## config.mk

```make
export PLATFORM = asap7
export DESIGN_NAME = uart_rx_capture
export DESIGN_NICKNAME = d
export VERILOG_FILES = /design/src/rtl/uart_rx_capture.sv
export SDC_FILE = /design/constraint.sdc
export NUM_CORES = 1
export LEC_CHECK = 0
export ABC_AREA = 0
export BUFFER_PORTS_ARGS = -buffer_cell BUFx2_ASAP7_75t_R
export CORE_AREA = 1 1 16.7 16.9
export CORNER = BC
export CTS_BUF_LIST = BUFx4_ASAP7_75t_R BUFx8_ASAP7_75t_R BUFx16f_ASAP7_75t_R
export DETAILED_ROUTE_END_ITERATION = 16
export DIE_AREA = 0 0 17.7 17.9
export PLACE_DENSITY = 0.71
export SETUP_SLACK_MARGIN = 20.0
export SLEW_MARGIN = 20
export SYNTH_ARGS = -nofsm -noshare
export SYNTH_HDL_FRONTEND = slang
export SYNTH_SLANG_ARGS = --single-unit
```

## constraint.sdc

```tcl
# times in ps, capacitances in fF
create_clock -name io_clock -period 530 [get_ports io_clock]
set_input_delay 26.5 -clock io_clock [delete_from_list [all_inputs] [get_ports io_clock]]
set_output_delay 26.5 -clock io_clock [all_outputs]
set_load 1 [all_outputs]
```

## src/rtl/uart_rx_capture.sv

```systemverilog
// 8N1 console receiver: 2-flop sync, mid-bit sampling, FWFT byte FIFO with valid/ready output.
// Byte visible 2 cycles after stop-bit sample; full FIFO drops new bytes (sticky io_overflow) unless popped same cycle.
module uart_rx_capture #(
    parameter int CLK_FREQ_HZ = 100000000,
    parameter int BAUD        = 115200,
    parameter int DATA_BITS   = 8,
    parameter int FIFO_DEPTH  = 16
) (
    input  logic                          io_clock,
    input  logic                          io_reset,
    input  logic                          io_rxd,
    input  logic                          io_clear,
    output logic                          io_data_valid,
    input  logic                          io_data_ready,
    output logic [DATA_BITS-1:0]          io_data_payload,
    output logic [$clog2(FIFO_DEPTH):0]   io_count,
    output logic                          io_busy,
    output logic                          io_frameError,
    output logic                          io_overflow
);
    localparam int DIVISOR = (CLK_FREQ_HZ + BAUD / 2) / BAUD;
    localparam int CNT_W   = $clog2(DIVISOR);
    localparam int IDX_W   = (DATA_BITS > 1) ? $clog2(DATA_BITS) : 1;
    localparam int PTR_W   = $clog2(FIFO_DEPTH);

    localparam logic [CNT_W-1:0] HALF_LAST = CNT_W'(DIVISOR / 2 - 1);
    localparam logic [CNT_W-1:0] FULL_LAST = CNT_W'(DIVISOR - 1);
    localparam logic [IDX_W-1:0] IDX_LAST  = IDX_W'(DATA_BITS - 1);
    localparam logic [PTR_W:0]   CNT_FULL  = (PTR_W + 1)'(FIFO_DEPTH);

    typedef enum logic [2:0] {
        S_IDLE,
        S_START,
        S_DATA,
        S_STOP,
        S_BREAK
    } state_t;

    logic                 rx_meta_q, rx_s_q, rx_prev_q;
    state_t               state_q;
    logic [CNT_W-1:0]     cnt_q;
    logic [IDX_W-1:0]     bit_idx_q;
    logic [DATA_BITS-1:0] shift_q;
    logic                 busy_q, push_q, frame_err_q;

    logic [DATA_BITS-1:0] mem_q [FIFO_DEPTH];
    logic [PTR_W-1:0]     wr_ptr_q, rd_ptr_q;
    logic [PTR_W:0]       count_q;
    logic                 ovf_q;
    logic                 full, pop, do_push;

    always_ff @(posedge io_clock) begin
        if (io_reset) begin
            rx_meta_q <= 1'b1;
            rx_s_q    <= 1'b1;
            rx_prev_q <= 1'b1;
        end else begin
            rx_meta_q <= io_rxd;
            rx_s_q    <= rx_meta_q;
            rx_prev_q <= rx_s_q;
        end
    end

    // Counter restarts at zero on each state entry; HALF_LAST/FULL_LAST mark the sample cycle.
    always_ff @(posedge io_clock) begin
        if (io_reset) begin
            state_q     <= S_IDLE;
            cnt_q       <= '0;
            bit_idx_q   <= '0;
            shift_q     <= '0;
            busy_q      <= 1'b0;
            push_q      <= 1'b0;
            frame_err_q <= 1'b0;
        end else begin
            push_q      <= 1'b0;
            frame_err_q <= 1'b0;
            case (state_q)
                S_IDLE: begin
                    if (rx_prev_q && !rx_s_q) begin
                        state_q <= S_START;
                        cnt_q   <= '0;
                        busy_q  <= 1'b1;
                    end
                end
                S_START: begin
                    if (cnt_q == HALF_LAST) begin
                        cnt_q <= '0;
                        if (!rx_s_q) begin
                            state_q   <= S_DATA;
                            bit_idx_q <= '0;
                        end else begin
                            state_q <= S_IDLE;
                            busy_q  <= 1'b0;
                        end
                    end else begin
                        cnt_q <= cnt_q + CNT_W'(1);
                    end
                end
                S_DATA: begin
                    if (cnt_q == FULL_LAST) begin
                        cnt_q              <= '0;
                        shift_q[bit_idx_q] <= rx_s_q;
                        if (bit_idx_q == IDX_LAST) begin
                            state_q <= S_STOP;
                        end else begin
                            bit_idx_q <= bit_idx_q + IDX_W'(1);
                        end
                    end else begin
                        cnt_q <= cnt_q + CNT_W'(1);
                    end
                end
                S_STOP: begin
                    if (cnt_q == FULL_LAST) begin
                        cnt_q <= '0;
                        if (rx_s_q) begin
                            push_q  <= 1'b1;
                            state_q <= S_IDLE;
                            busy_q  <= 1'b0;
                        end else begin
                            frame_err_q <= 1'b1;
                            state_q     <= S_BREAK;
                        end
                    end else begin
                        cnt_q <= cnt_q + CNT_W'(1);
                    end
                end
                S_BREAK: begin
                    if (rx_s_q) begin
                        state_q <= S_IDLE;
                        busy_q  <= 1'b0;
                    end
                end
                default: begin
                    state_q <= S_IDLE;
                    busy_q  <= 1'b0;
                end
            endcase
        end
    end

    assign full    = (count_q == CNT_FULL);
    assign pop     = io_data_valid && io_data_ready;
    assign do_push = push_q && (!full || pop);

    // shift_q is stable during the push cycle, so it feeds the FIFO directly.
    always_ff @(posedge io_clock) begin
        if (do_push) begin
            mem_q[wr_ptr_q] <= shift_q;
        end
    end

    always_ff @(posedge io_clock) begin
        if (io_reset) begin
            wr_ptr_q <= '0;
            rd_ptr_q <= '0;
            count_q  <= '0;
            ovf_q    <= 1'b0;
        end else begin
            if (do_push) begin
                wr_ptr_q <= wr_ptr_q + PTR_W'(1);
            end
            if (pop) begin
                rd_ptr_q <= rd_ptr_q + PTR_W'(1);
            end
            if (do_push && !pop) begin
                count_q <= count_q + (PTR_W + 1)'(1);
            end else if (!do_push && pop) begin
                count_q <= count_q - (PTR_W + 1)'(1);
            end
            if (push_q && full && !pop) begin
                ovf_q <= 1'b1;
            end else if (io_clear) begin
                ovf_q <= 1'b0;
            end
        end
    end

    assign io_data_valid   = (count_q != '0);
    assign io_data_payload = io_data_valid ? mem_q[rd_ptr_q] : '0;
    assign io_count        = count_q;
    assign io_busy         = busy_q;
    assign io_frameError   = frame_err_q;
    assign io_overflow     = ovf_q;
endmodule

```

==> results.txt, run 1 <==
The via count of the first global-routing pass is 7502. The total global-route track usage is 9.246%. The buffer and inverter count on the worst path is 2. The final-stage net count came out at 1008.

At the later pin of the worst-skew pair, clock insertion delay measures 82 ps. For this design, the slowest cell found on the critical path is DFFHQNx1_ASAP7_75t_R. Detailed placement ended at an HPWL of 1.620 mm. The tightest min-delay check is of the in -> reg type.

The clock tree synthesis step divided the H-tree into 4 levels. The die area came out at 316.8 µm². Setup repair after global routing left no endpoint under its margin. The routed design uses 1.196 mm of M3 wire. The final critical path takes up 82.57% of the cycle.

The antenna diode count is 0. The number of warning messages in the yosys log is 1. Fill cells in the final layout number 1230. The share of synthesized registers carrying an async set or reset came out at 0%. The worst setup slack before clock tree synthesis is 190.3 ps. The top cell type's share of synthesized area came out at 40.03%.

Counting every sink on the clock net gives 176. Once the floorplan was initialized, standard cells occupied 52.28% of the core. Row generation in the floorplan step produced 58 rows. The dominant delay contributor by cell family on the critical path is buffers and inverters. The M2 layer wirelength in the final routing came out at 1.017 mm. The post-layout instance count excluding filler cells is 1129. The synthesized netlist net count came out at 1030. The DRC marker count from the first detailed-route iteration is 160. The most frequently used cell type in the post-synthesis netlist is DFFHQNx1_ASAP7_75t_R. The routed length on M4 came out at 166 µm. The global-route wire length before repair is 3.817 mm.

After synthesis, the cell types taking the most area are DFFHQNx1_ASAP7_75t_R, NAND2x1_ASAP7_75t_R, AOI21x1_ASAP7_75t_R, AND3x1_ASAP7_75t_R, OA211x2_ASAP7_75t_R. The fraction of final layout cells sized beyond drive strength 1 came out at 27.54%. The routability congestion estimate is 0.5729. The remaining design rule violation count is 0. The flop and latch count out of synthesis is 176. TritonCTS built the clock tree. Once routing completed, OpenROAD measured the worst setup slack at 92.39 ps. The port buffer count came out at 21.

The count of instances resized after the clock tree is built came out at 0. The library cell used as clock root buffer is BUFx4_ASAP7_75t_R. The number of clock buffers inserted by TritonCTS came out at 17. The biggest area contributor in the post-synthesis netlist is DFFHQNx1_ASAP7_75t_R. Setup violations remaining at the end of the flow were counted as 0. For the worst setup path, the data arrival time is 411 ps. The aggregate global routing overflow came out at 0. The number of vias per cell came out at 7.454. In this run the standard cell core region covers 245.2 µm². From synthesis to final layout, the design area changed by 5.322%. The sequential share of the synthesized area came out at 40.03%. The worst clock skew came out at 9.445 ps. The die is 17.70 µm wide. The smallest hold slack came out at 3.135 ps.

The tool flagged a number of max-cap violations equal to 0. For the finished layout, the period the worst path requires is 437.6 ps. The worst max-slew margin expressed relative to the limit came out at 32.51%. The total via count after detailed routing came out at 8416. The highest clock rate came out at 2285 MHz. After detailed placement, the design holds a cell count of 1085. The area of all sequential standard cells is 51.35 µm².

The maximum number of pins on one net before global-route repair came out at 77. The static power due to leakage is 96.16 nW. The number of distinct library cells after synthesis is 35.

22 I/O pins were placed. The vertical extent of the die came out at 17.90 µm. The maximum ir drop on the vdd rail is 5.238 mV.

Along the worst path, the maximum fanout reaches 33. The cell area that synthesis handed to floorplanning was 128.2 µm². The commonest cells after synthesis are DFFHQNx1_ASAP7_75t_R, NAND2x1_ASAP7_75t_R, INVx1_ASAP7_75t_R. The data required time at the worst endpoint came out at 503 ps. The number of buffers between clock root and the deepest sink came out at 2. Dividing total power by cell area gives a power density of 11000 nW/µm². Summed over all layers, the routed wires come to 2.409 mm. The run finished with clean final reports. The startpoint-to-endpoint class of the critical path is reg -> out.

The number of hold violations in the final report was 0. Counting every instance in the synthesized netlist gives 1023. On the worst path, the slowest cell contributes a delay of 98 ps.

Adding up every negative setup slack in the final design gives 0 ps. Traced cell by cell, the critical path runs through INVx1, OA211x2, OR3x1, AND3x1, OA21x2, BUFx2. The post-synthesis area per instance is 0.1253 µm². The instance area after placement is 127.3 µm².

The iteration count of the initial detailed-routing pass is 4. The clock-pin transition on the worst setup and hold timing paths is 12 ps. The number of pins with negative max-slew slack in the final report is 0. Dividing the detail-routed wire length by the instance count gives 2.134 µm. The number of antenna-violating nets in the routed design came out at 0. The area occupied by multi-input gates is 66.25 µm². STA classifies the critical path startpoint as a flip-flop. STA classifies the critical path endpoint as an output port.

For the pin with the worst max-slew slack, the measured transition is 216.0 ps. The most used flip-flop cell after synthesis is DFFHQNx1_ASAP7_75t_R. Summing all non-filler instances in the final layout gives an area of 135.0 µm².
[path summary, 6_finish.rpt]
check | startpoint | endpoint | slack [ps] | cells past startpoint
worst max register to register | io_count[2] | mem_q[2][5] | 238 | 6
worst min register to register | rx_meta_q | rx_s_q | 31 | 1
worst min-delay path | io_data_ready | rd_ptr_q[0] | 3 | 6
worst max-delay path | flip-flop | io_data_payload[5] | 92 | 6
[report_power, final]
group	switching (mW)	internal [mW]	leakage (nW)
sequential	0.0396	0.521	25.0
combinational	0.149	0.228	64.8
clock	0.222	0.325	6.35
total	0.411	1.07	96.2
[placed cells by master (no fill, tap or decap), types with 3 or more instances in the layout]
| master | netlist | final |
|---|---|---|
| DFFHQNx1_ASAP7_75t_R | 176 | 175 |
| NAND2x1_ASAP7_75t_R | 135 | 135 |
| INVx1_ASAP7_75t_R | 105 | 105 |
| AND3x1_ASAP7_75t_R | 103 | 103 |
| AOI21x1_ASAP7_75t_R | 93 | 93 |
| OA211x2_ASAP7_75t_R | 70 | 70 |
| OA21x2_ASAP7_75t_R | 67 | 67 |
| AND2x2_ASAP7_75t_R | 50 | 50 |
| OR3x1_ASAP7_75t_R | 48 | 48 |
| BUFx2_ASAP7_75t_R | 68 | 34 |
| AO21x1_ASAP7_75t_R | 21 | 21 |
| NOR2x1_ASAP7_75t_R | 19 | 19 |
| BUFx16f_ASAP7_75t_R | 0 | 17 |
| OAI21x1_ASAP7_75t_R | 10 | 10 |
| OR2x2_ASAP7_75t_R | 8 | 8 |
| AND5x1_ASAP7_75t_R | 6 | 6 |
| AND4x1_ASAP7_75t_R | 5 | 5 |
| XNOR2x2_ASAP7_75t_R | 5 | 5 |
| INVx3_ASAP7_75t_R | 0 | 5 |
| INVx2_ASAP7_75t_R | 0 | 4 |
| OR3x4_ASAP7_75t_R | 3 | 3 |
[cells by family after synthesis]
family | share of synthesized area [%]
buffers and inverters | 8.291
DFF | 40.03
and+or+nand+nor | 27.20
AOI/OAI and AO/OA | 23.28
xor gates and xnor gates | 0.8757
adders and majority gates | 0.3184
[state kept, by name (all words and copies together) (netlist names), named ones only]
register	cells
mem_q	128
cnt_q	10
shift_q	8
io_count	5
rd_ptr_q	4
wr_ptr_q	4
bit_idx_q	3
state_q	3
io_busy	1
io_frameError	1
io_overflow	1
push_q	1
rx_meta_q	1
rx_prev_q	1
rx_s_q	1
[worst register-to-register path, delay by kind of cell, from the launching register on]
kind	cells	stage delay, ps
AO/OA/AOI/OAI	2	43
AND/OR/NAND/NOR	4	180
flip-flops	1	56
[metal layers]
| metal | vias to the layer above | GRT usage (%) | share of wire [%] |
|---|---|---|---|
| M1 | 3393 | - | - |
| M2 | 4628 | 22.67 | 42 |
| M3 | 358 | 18.55 | 50 |
| M4 | 37 | 2.009 | 6.9 |
| M5 | 0 | 1.744 | 1.2 |
| M6 | 0 | 0 | 0 |
| M7 | - | 0 | 0 |
[stage by stage]
step                power [mW]  utilization [%]
global placement        0.9516            51.90
global route             1.523            55.06
finish                   1.486            55.06
CTS                      1.490            55.06
floorplan               0.8726                -
detailed placement      0.9528            51.90
[layout make-up]
class | count | area share (%)
Clock buffer | 18 | 4.114
Sequential cell | 176 | 38.03
Multi-Input combinational cell | 665 | 49.07
Tap cell | 116 | 2.505
Timing Repair Buffer | 36 | 1.965
Inverter | 105 | 3.401
Clock inverter | 13 | 0.9178
[timing repair]
| item | 4_1_cts | 5_1_grt |
|---|---|---|
| hold endpoints to repair | 15 | 0 |
| setup buffers | 0 | 0 |
| hold buffers | 13 | 0 |
Note: power is estimated with default switching activity, not from simulation.
==> run 2, diff against run 1 <==
==> constraint.sdc (replaced) <==
# times in ps, capacitances in fF
create_clock -name io_clock -period 437 [get_ports io_clock]
set_input_delay 21.85 -clock io_clock [delete_from_list [all_inputs] [get_ports io_clock]]
set_output_delay 21.85 -clock io_clock [all_outputs]
set_load 1 [all_outputs]
==> run 2 against run 1 <==
  * Global-route usage is 0.10 points lower
  * Clock skew shrank 2.3 ps
  * Cell count up 0.44%
  * Critical path type unchanged
  * Count of clock-buffer cells in the layout rose by 6
  * Core utilization up 0.46 points
  * Largest cell class unchanged
  * Total power is 25% higher
  * Highest routed layer unchanged
  * Die area unchanged
  * Sequential share of layout area down 0.32 points
==> results.txt, run 2 (synthesis gave the netlist of run 1 again) <==
The logic depth of the worst register-to-register path came out at 6. The number of ports placed on the die boundary came out at 22. The wire length on M3 came out at 1.204 mm.

The origin of the critical flop-to-flop path is io_count[2]. Setup repair after global routing left no endpoint under its margin. The most flop-heavy register is mem_q. The M2 layer wirelength in the final routing is 995 µm. The iteration count of the initial detailed-routing pass came out at 4. The worst clock skew came out at 7.102 ps.

The internal portion of total power is 1.368 mW. The clock network accounts for 39.4% of the total power. The part of the total power dissipated in sequential elements came out at 35.1%. The via count of the first global-routing pass came to 7569. The reg-to-reg setup timing slack came out at 146 ps. The fraction of final layout cells sized beyond drive strength 1 is 27.90%. The data required time at the worst endpoint is 415 ps. The total global-route track usage is 9.144%.

Data on the critical path arrives at its endpoint at 348 ps. The master of the slowest instance on the critical path is INVx1_ASAP7_75t_R. The power after layout came out at 1.864 mW. The x dimension of the die is 17.70 µm. The DRC marker count from the first detailed-route iteration is 174. The detailed-route wire length came out at 2.380 mm. The register with the most flip-flops in the layout has 128 of them. The number of hold violations in the final report was 0. The final layout contains 1012 nets.

Final hold analysis gives a worst-case slack of 2.178 ps. The routed length on M4 is 159 µm. The largest registers in the layout are mem_q (128), cnt_q (10), shift_q (8).

Detailed routing inserted a total of 8348 vias. On the worst path, the slowest cell contributes a delay of 60 ps. The number of clock buffers inserted by TritonCTS came out at 17. TritonCTS built the clock tree. The synthesis-to-layout area growth is 6.210%. The estimated wirelength of the detail-placed design came out at 1.564 mm.

The latest clock arrival within the worst-skew pair came out at 81 ps. The most frequent standard cell in the layout excluding fill and tap cells is DFFHQNx1_ASAP7_75t_R. Clock-pin slew was measured on the worst setup and hold paths at 13 ps.

The routability congestion estimate is 0.5697. The worst flop-to-flop path endpoint is mem_q[6][6]. For this run, design rule violations remaining after detail routing come to 0. The number of vias per cell is 7.362. The clock sink total came out at 176.

Setup violations remaining at the end of the flow were counted as 0. The post-route setup TNS is 0 ps. In this run the worst path has a maximum fanout of 33.

The worst max-slew margin expressed relative to the limit is 55.16%. The minimum period implied by the final worst setup slack is 370.1 ps. The number of antenna-violating nets in the routed design is 0.

The die area is 316.8 µm². The number of pins with negative max-slew slack in the final report is 0. The port buffer count is 21. The analysis attributes to net switching a power of 495.9 µW. The vertical extent of the die came out at 17.90 µm. Entering global routing, the biggest net connects 55 pins. Once the floorplan was initialized, standard cells occupied 52.28% of the core. The library cell used as clock root buffer is BUFx4_ASAP7_75t_R. Across the run, the number of max-cap violations was 0. The highest clock rate is 2702 MHz. After detailed routing, the average wire length per cell comes to 2.099 µm.

In this run the number of H-tree levels came out at 4. The antenna diode count came out at 0. The power per unit of standard cell area is 13690 nW/µm². The static power due to leakage is 97.65 nW. In the post-route analysis, the smallest setup slack over all paths is 66.91 ps. The final period utilization came out at 84.69%. The worst setup path is captured at an output port. Combinational logic is responsible for 25.5% of the overall power. The worst hold path belongs to the class in -> reg. The aggregate global routing overflow came out at 0. The number of buffers between clock root and the deepest sink came out at 2.

The global-route wire length before repair is 3.803 mm. The top cell types in the final layout, fill and taps aside, are DFFHQNx1_ASAP7_75t_R, NAND2x1_ASAP7_75t_R, INVx1_ASAP7_75t_R, AND3x1_ASAP7_75t_R, AOI21x1_ASAP7_75t_R. The worst min-delay path startpoint is io_reset.

STA classifies the critical path startpoint as a flip-flop. The flow ran to the end, and the final reports show no timing, DRC or antenna violations. The path with the worst hold slack has its endpoint at cnt_q[7]. Along the worst hold path, the cell count comes to 6.

The area of the core came out at 245.2 µm². The fraction of power spent switching nets is 26.61%. Row generation in the floorplan step produced 58 rows. The critical path goes through BUFx3, INVx1, OA211x2, OR3x1, AND3x1, OA21x2, BUFx2. The worst setup path is of the reg -> out kind. The worst setup slack before clock tree synthesis came out at 144.7 ps.

The slew of the pin with the lowest slew margin is 143.5 ps. Routed signal wires occupy layers up through M5. The worst-case IR drop observed on VDD is 7.845 mV.
==> run 2: cell types whose count changed in the layout (fill, tap and decap cells not counted), sizes merged <==
| cell | delta |
|---|---|
| INV | -4 |
| BUF | +10 |
| CKINVDC | -1 |
==> run 2: metal layers <==
layer  global-route usage (%)  up-vias
M3                      18.88      356
M6                          0        0
M2                      21.99     4566
M1                          -     3402
M7                          0        -
M4                      2.045       24
M5                      1.413        0
==> run 2: area by class of cell <==
type / count / area (µm²)
repair buffers: 40 / 3.091
multi-input cells: 665 / 66.25
fillers: 1258 / 109.1
inverters: 105 / 4.593
clock inverters: 8 / 0.7436
well taps: 116 / 3.383
flip-flops and latches: 176 / 51.35
clock buffers: 24 / 6.751
==> run 2: through the flow <==
stage               util [%]  std cells  area (µm²)
floorplan                  -       1023       128.2
global placement       52.02       1087       127.6
detailed placement     52.02       1087       127.6
CTS                    55.49       1133       136.1
global route           55.52       1134       136.2
finish                 55.52       1134       136.2
==> run 2: how the worst max path moves through the flow <==
stage	start	end	cells past startpoint
final	flip-flop	io_data_payload[4]	7
after global routing	flip-flop	io_data_payload[1]	7
after CTS	flip-flop	io_data_payload[4]	7
after detailed placement	io_count[2]	io_count[3]	11
after global placement	io_count[2]	io_count[3]	11
after floorplan	io_count[2]	io_count[3]	11
==> run 2: what timing repair did <==
item / in CTS / in global routing
hold buffers: 14 / 1
endpoints found under the hold margin: 22 / 1
setup buffers: 0 / 0
resized for setup: 0 / 0
endpoints found under the setup margin: 0 / 0
==> run 2: critical path, delay by kind of cell, from the launching register on <==
family / cells / cell delay (ps)
AOI/OAI and AO/OA: 2 / 76
and+or+nand+nor: 2 / 38
buffers and inverters: 3 / 104
DFF: 1 / 36
==> run 2: power by group through the flow <==
stage	sequential, mW	combinational [mW]	clock (mW)
3_5_place_dp	0.675	0.472	0
4_1_cts	0.655	0.476	0.739
2_1_floorplan	0.667	0.391	0
3_3_place_gp	0.675	0.471	0
5_1_grt	0.656	0.497	0.757
6_report	0.654	0.476	0.734
==> run 3, diff against run 2 <==
--- a/config.mk
+++ b/config.mk
@@ -12,7 +12,7 @@
 export CTS_BUF_LIST = BUFx4_ASAP7_75t_R BUFx8_ASAP7_75t_R BUFx16f_ASAP7_75t_R
 export DETAILED_ROUTE_END_ITERATION = 16
 export DIE_AREA = 0 0 17.7 17.9
-export PLACE_DENSITY = 0.71
+export PLACE_DENSITY = 0.73
 export SETUP_SLACK_MARGIN = 20.0
 export SLEW_MARGIN = 20
 export SYNTH_ARGS = -nofsm -noshare
==> constraint.sdc (replaced) <==
# times in ps, capacitances in fF
create_clock -name io_clock -period 330 [get_ports io_clock]
set_input_delay 16.5 -clock io_clock [delete_from_list [all_inputs] [get_ports io_clock]]
set_output_delay 16.5 -clock io_clock [all_outputs]
set_load 1 [all_outputs]
==> run 3 against run 2 <==
  * Critical path depth unchanged
  * Critical path type unchanged
  * Cell count increased by 1.1%
  * Critical endpoint unchanged
  * Largest cell class unchanged
  * Flip-flop and latch count is the same
  * Count of clock-buffer cells in the layout down 7
==> results.txt, run 3 (synthesis gave the netlist of run 1 again) <==
The die is 17.90 µm tall. Grouping stages by cell kind, the critical path spends the most delay in flip-flops. Global routing used 9.078% of the available tracks. The x dimension of the die came out at 17.70 µm. The area of all sequential standard cells came out at 51.35 µm². Together, buffers and inverters on the worst path number 2. The routed length on M4 is 176 µm. The die area is 316.8 µm². The fraction of power spent switching nets came out at 28.82%. The largest registers in the layout are mem_q (128), cnt_q (10), shift_q (8). CTS placed an instance of BUFx4_ASAP7_75t_R at the clock tree root.

The clock-pin transition on the worst setup and hold timing paths is 13 ps. Counting every sink on the clock net gives 176. The data required time at the worst endpoint is 314 ps. The area of the core came out at 245.2 µm². The total via count after detailed routing came out at 8495. The worst hold path begins at io_rxd. The routability congestion estimate came out at 0.5658. The estimated wirelength of the detail-placed design is 1.562 mm.

Port buffering added 21 buffers. The minimum period implied by the final worst setup slack is 300.1 ps. The final-stage net count came out at 1024.

The part of the total power dissipated in sequential elements came out at 35.3%. The highest clock rate came out at 3333 MHz. The number of vias per cell came out at 7.413. The worst hold path stage count is 7.

The antenna diode count is 0. Internal power comes to 1.733 mW. The static power due to leakage came out at 99.65 nW. Traced cell by cell, the critical path runs through BUFx8, NAND2x1, OA211x2, OR3x1, AND3x1, OA21x2, BUFx2. The initial utilization of the core area, before any placement, comes to 52.28%. From synthesis to final layout, the design area changed by 7.551%.

Clock latency on the worst-skew pair, taken at its later pin, is 88 ps. STA classifies the critical path startpoint as a flip-flop. The number of hold violations in the final report was 0. The startpoint-to-endpoint class of the critical path is reg -> out. More flip-flops sit in one register than any other, and that register is mem_q. The worst setup slack before clock tree synthesis is 44.14 ps.

The final period utilization is 90.92%. The worst setup slack after layout is 29.95 ps. The library cell used most frequently in the layout, excluding fill and tap cells, is DFFHQNx1_ASAP7_75t_R.

The worst clock skew is 18.14 ps. After detailed routing, the M3 layer carries 1.176 mm of wire. The slew of the pin with the lowest slew margin is 136.1 ps. After detailed routing, the wire length on M2 is 999 µm. The critical path runs through a total of 7 cells.

The fraction of final layout cells sized beyond drive strength 1 is 28.83%. The number of max-capacitance violations reported is 0. After the first detailed-routing iteration, the DRC count stood at 251. The remaining design rule violation count is 0. The total of fill cells in the finished design is 1254.

The via count of the first global-routing pass is 7439. The maximum ir drop on the vdd rail is 7.568 mV. The placed instances occupy a cell area of 127.9 µm².

The net switching power figure is 701.6 µW. The aggregate global routing overflow came out at 0. The first global-routing pass estimated 3.754 mm of wire. For this design, the slowest cell found on the critical path is DFFHQNx3_ASAP7_75t_R. Setup total negative slack on the finished layout was measured at 0 ps. The worst hold path belongs to the class in -> reg. The number of ports placed on the die boundary came out at 22. The worst setup path is captured at an output port.

The average wire length per cell after detail routing came out at 2.074 µm. Leaving out fill and tap cells, the most frequent cells in the layout are DFFHQNx1_ASAP7_75t_R, NAND2x1_ASAP7_75t_R, INVx1_ASAP7_75t_R, AND3x1_ASAP7_75t_R, AOI21x1_ASAP7_75t_R. The final number of setup-violating endpoints came out at 0. The power per unit of standard cell area came out at 17660 nW/µm². The post-layout instance area is 137.9 µm². The number of placement rows came out at 58. The number of pins with negative max-slew slack in the final report was 0.

Counting along the longest clock path gives a buffer depth of 2. The origin of the critical flop-to-flop path is io_count[3]. The relative contribution of combinational cells to total power came out at 27.3%. The worst max-slew margin expressed relative to the limit came out at 57.47%. Counting the buffers created by CTS gives 17. Before antenna repair, the detailed router went through 4 iterations.

In this design, the stage delay of the slowest critical-path cell is 63 ps. The clock power share is 37.4%. The logic depth of the worst register-to-register path is 11. The flow ran to the end, and the final reports show no timing, DRC or antenna violations. The area occupied by multi-input gates came out at 66.25 µm².

The detail route stage leaves a number of antenna-violating nets equal to 0. The detailed-route wire length came out at 2.377 mm. The number of H-tree branching levels came out at 4. The flip-flop count of the largest register, all copies and words added is 128. Data on the critical path arrives at its endpoint at 284 ps. The largest fanout of any net on the critical path came out at 28. The CTS tree is built. Setup repair after global routing left no endpoint under its margin.

The maximum number of pins on one net before global-route repair came out at 65.
## run 3: changes by cell type in the layout (fill, tap and decap cells not counted), sizes merged
cell / previous run / this run
BUF: 64 / 69
CKINVDC: 0 / 4
INV: 113 / 116
## run 3: layer usage
layer  track usage, %  up-vias  share of wire, %
M5              1.617        0               1.0
M1                  -     3427                 -
M7                  0        -                 0
M3              18.41      351                49
M2              22.04     4696                42
M6                  0        0                 0
M4              2.057       21               7.4
## run 3: through the flow
step / util (%) / power [mW] / cells / hold WS (ps)
floorplan: - / 1.401 / 1023 / 21.05
global placement: 52.16 / 1.526 / 1091 / 31.53
detailed placement: 52.16 / 1.528 / 1091 / 31.39
CTS: 55.86 / 2.415 / 1140 / 3.098
global route: 56.22 / 2.492 / 1146 / 0.8675
finish: 56.22 / 2.434 / 1146 / 1.113
## run 3: worst paths after layout
kind / slack (ps) / end
worst max-delay path: 30 / io_data_payload[4]
worst min register to register: 31 / rx_s_q
worst max register to register: 48 / io_count[3]
worst min-delay path: 1 / rx_meta_q
## run 3: timing repair
item                       in CTS  in global routing
pin swaps                       0                  3
hold endpoints to repair       32                  0
setup endpoints to repair       8                  8
resized for setup               5                  4
gates cloned                    0                  2
setup buffers                   0                  4
hold buffers                   17                  0
## run 3: cell type report
cell class,instances,share of cell area (%)
multi-input combinational,665,48.05
sequential,176,37.24
clock buffer,17,3.796
timing repair buffer,52,3.373
inverter,105,3.341
tap,116,2.453
clock inverter,15,1.745
## run 3: power by group through the flow
stage / Combinational [mW] / Clock (mW) / Sequential [mW]
after global routing: 0.691 / 0.942 / 0.860
after CTS: 0.647 / 0.908 / 0.860
after global placement: 0.641 / 0 / 0.885
after detailed placement: 0.643 / 0 / 0.886
final: 0.665 / 0.909 / 0.860
after floorplan: 0.518 / 0 / 0.884
## run 3: tightest hold or removal path: stages
cell,delay [ps]
BUFx2_ASAP7_75t_R,10
BUFx2_ASAP7_75t_R,12
BUFx2_ASAP7_75t_R,12
BUFx2_ASAP7_75t_R,12
BUFx2_ASAP7_75t_R,12
OR2x2_ASAP7_75t_R,14
BUFx2_ASAP7_75t_R,12
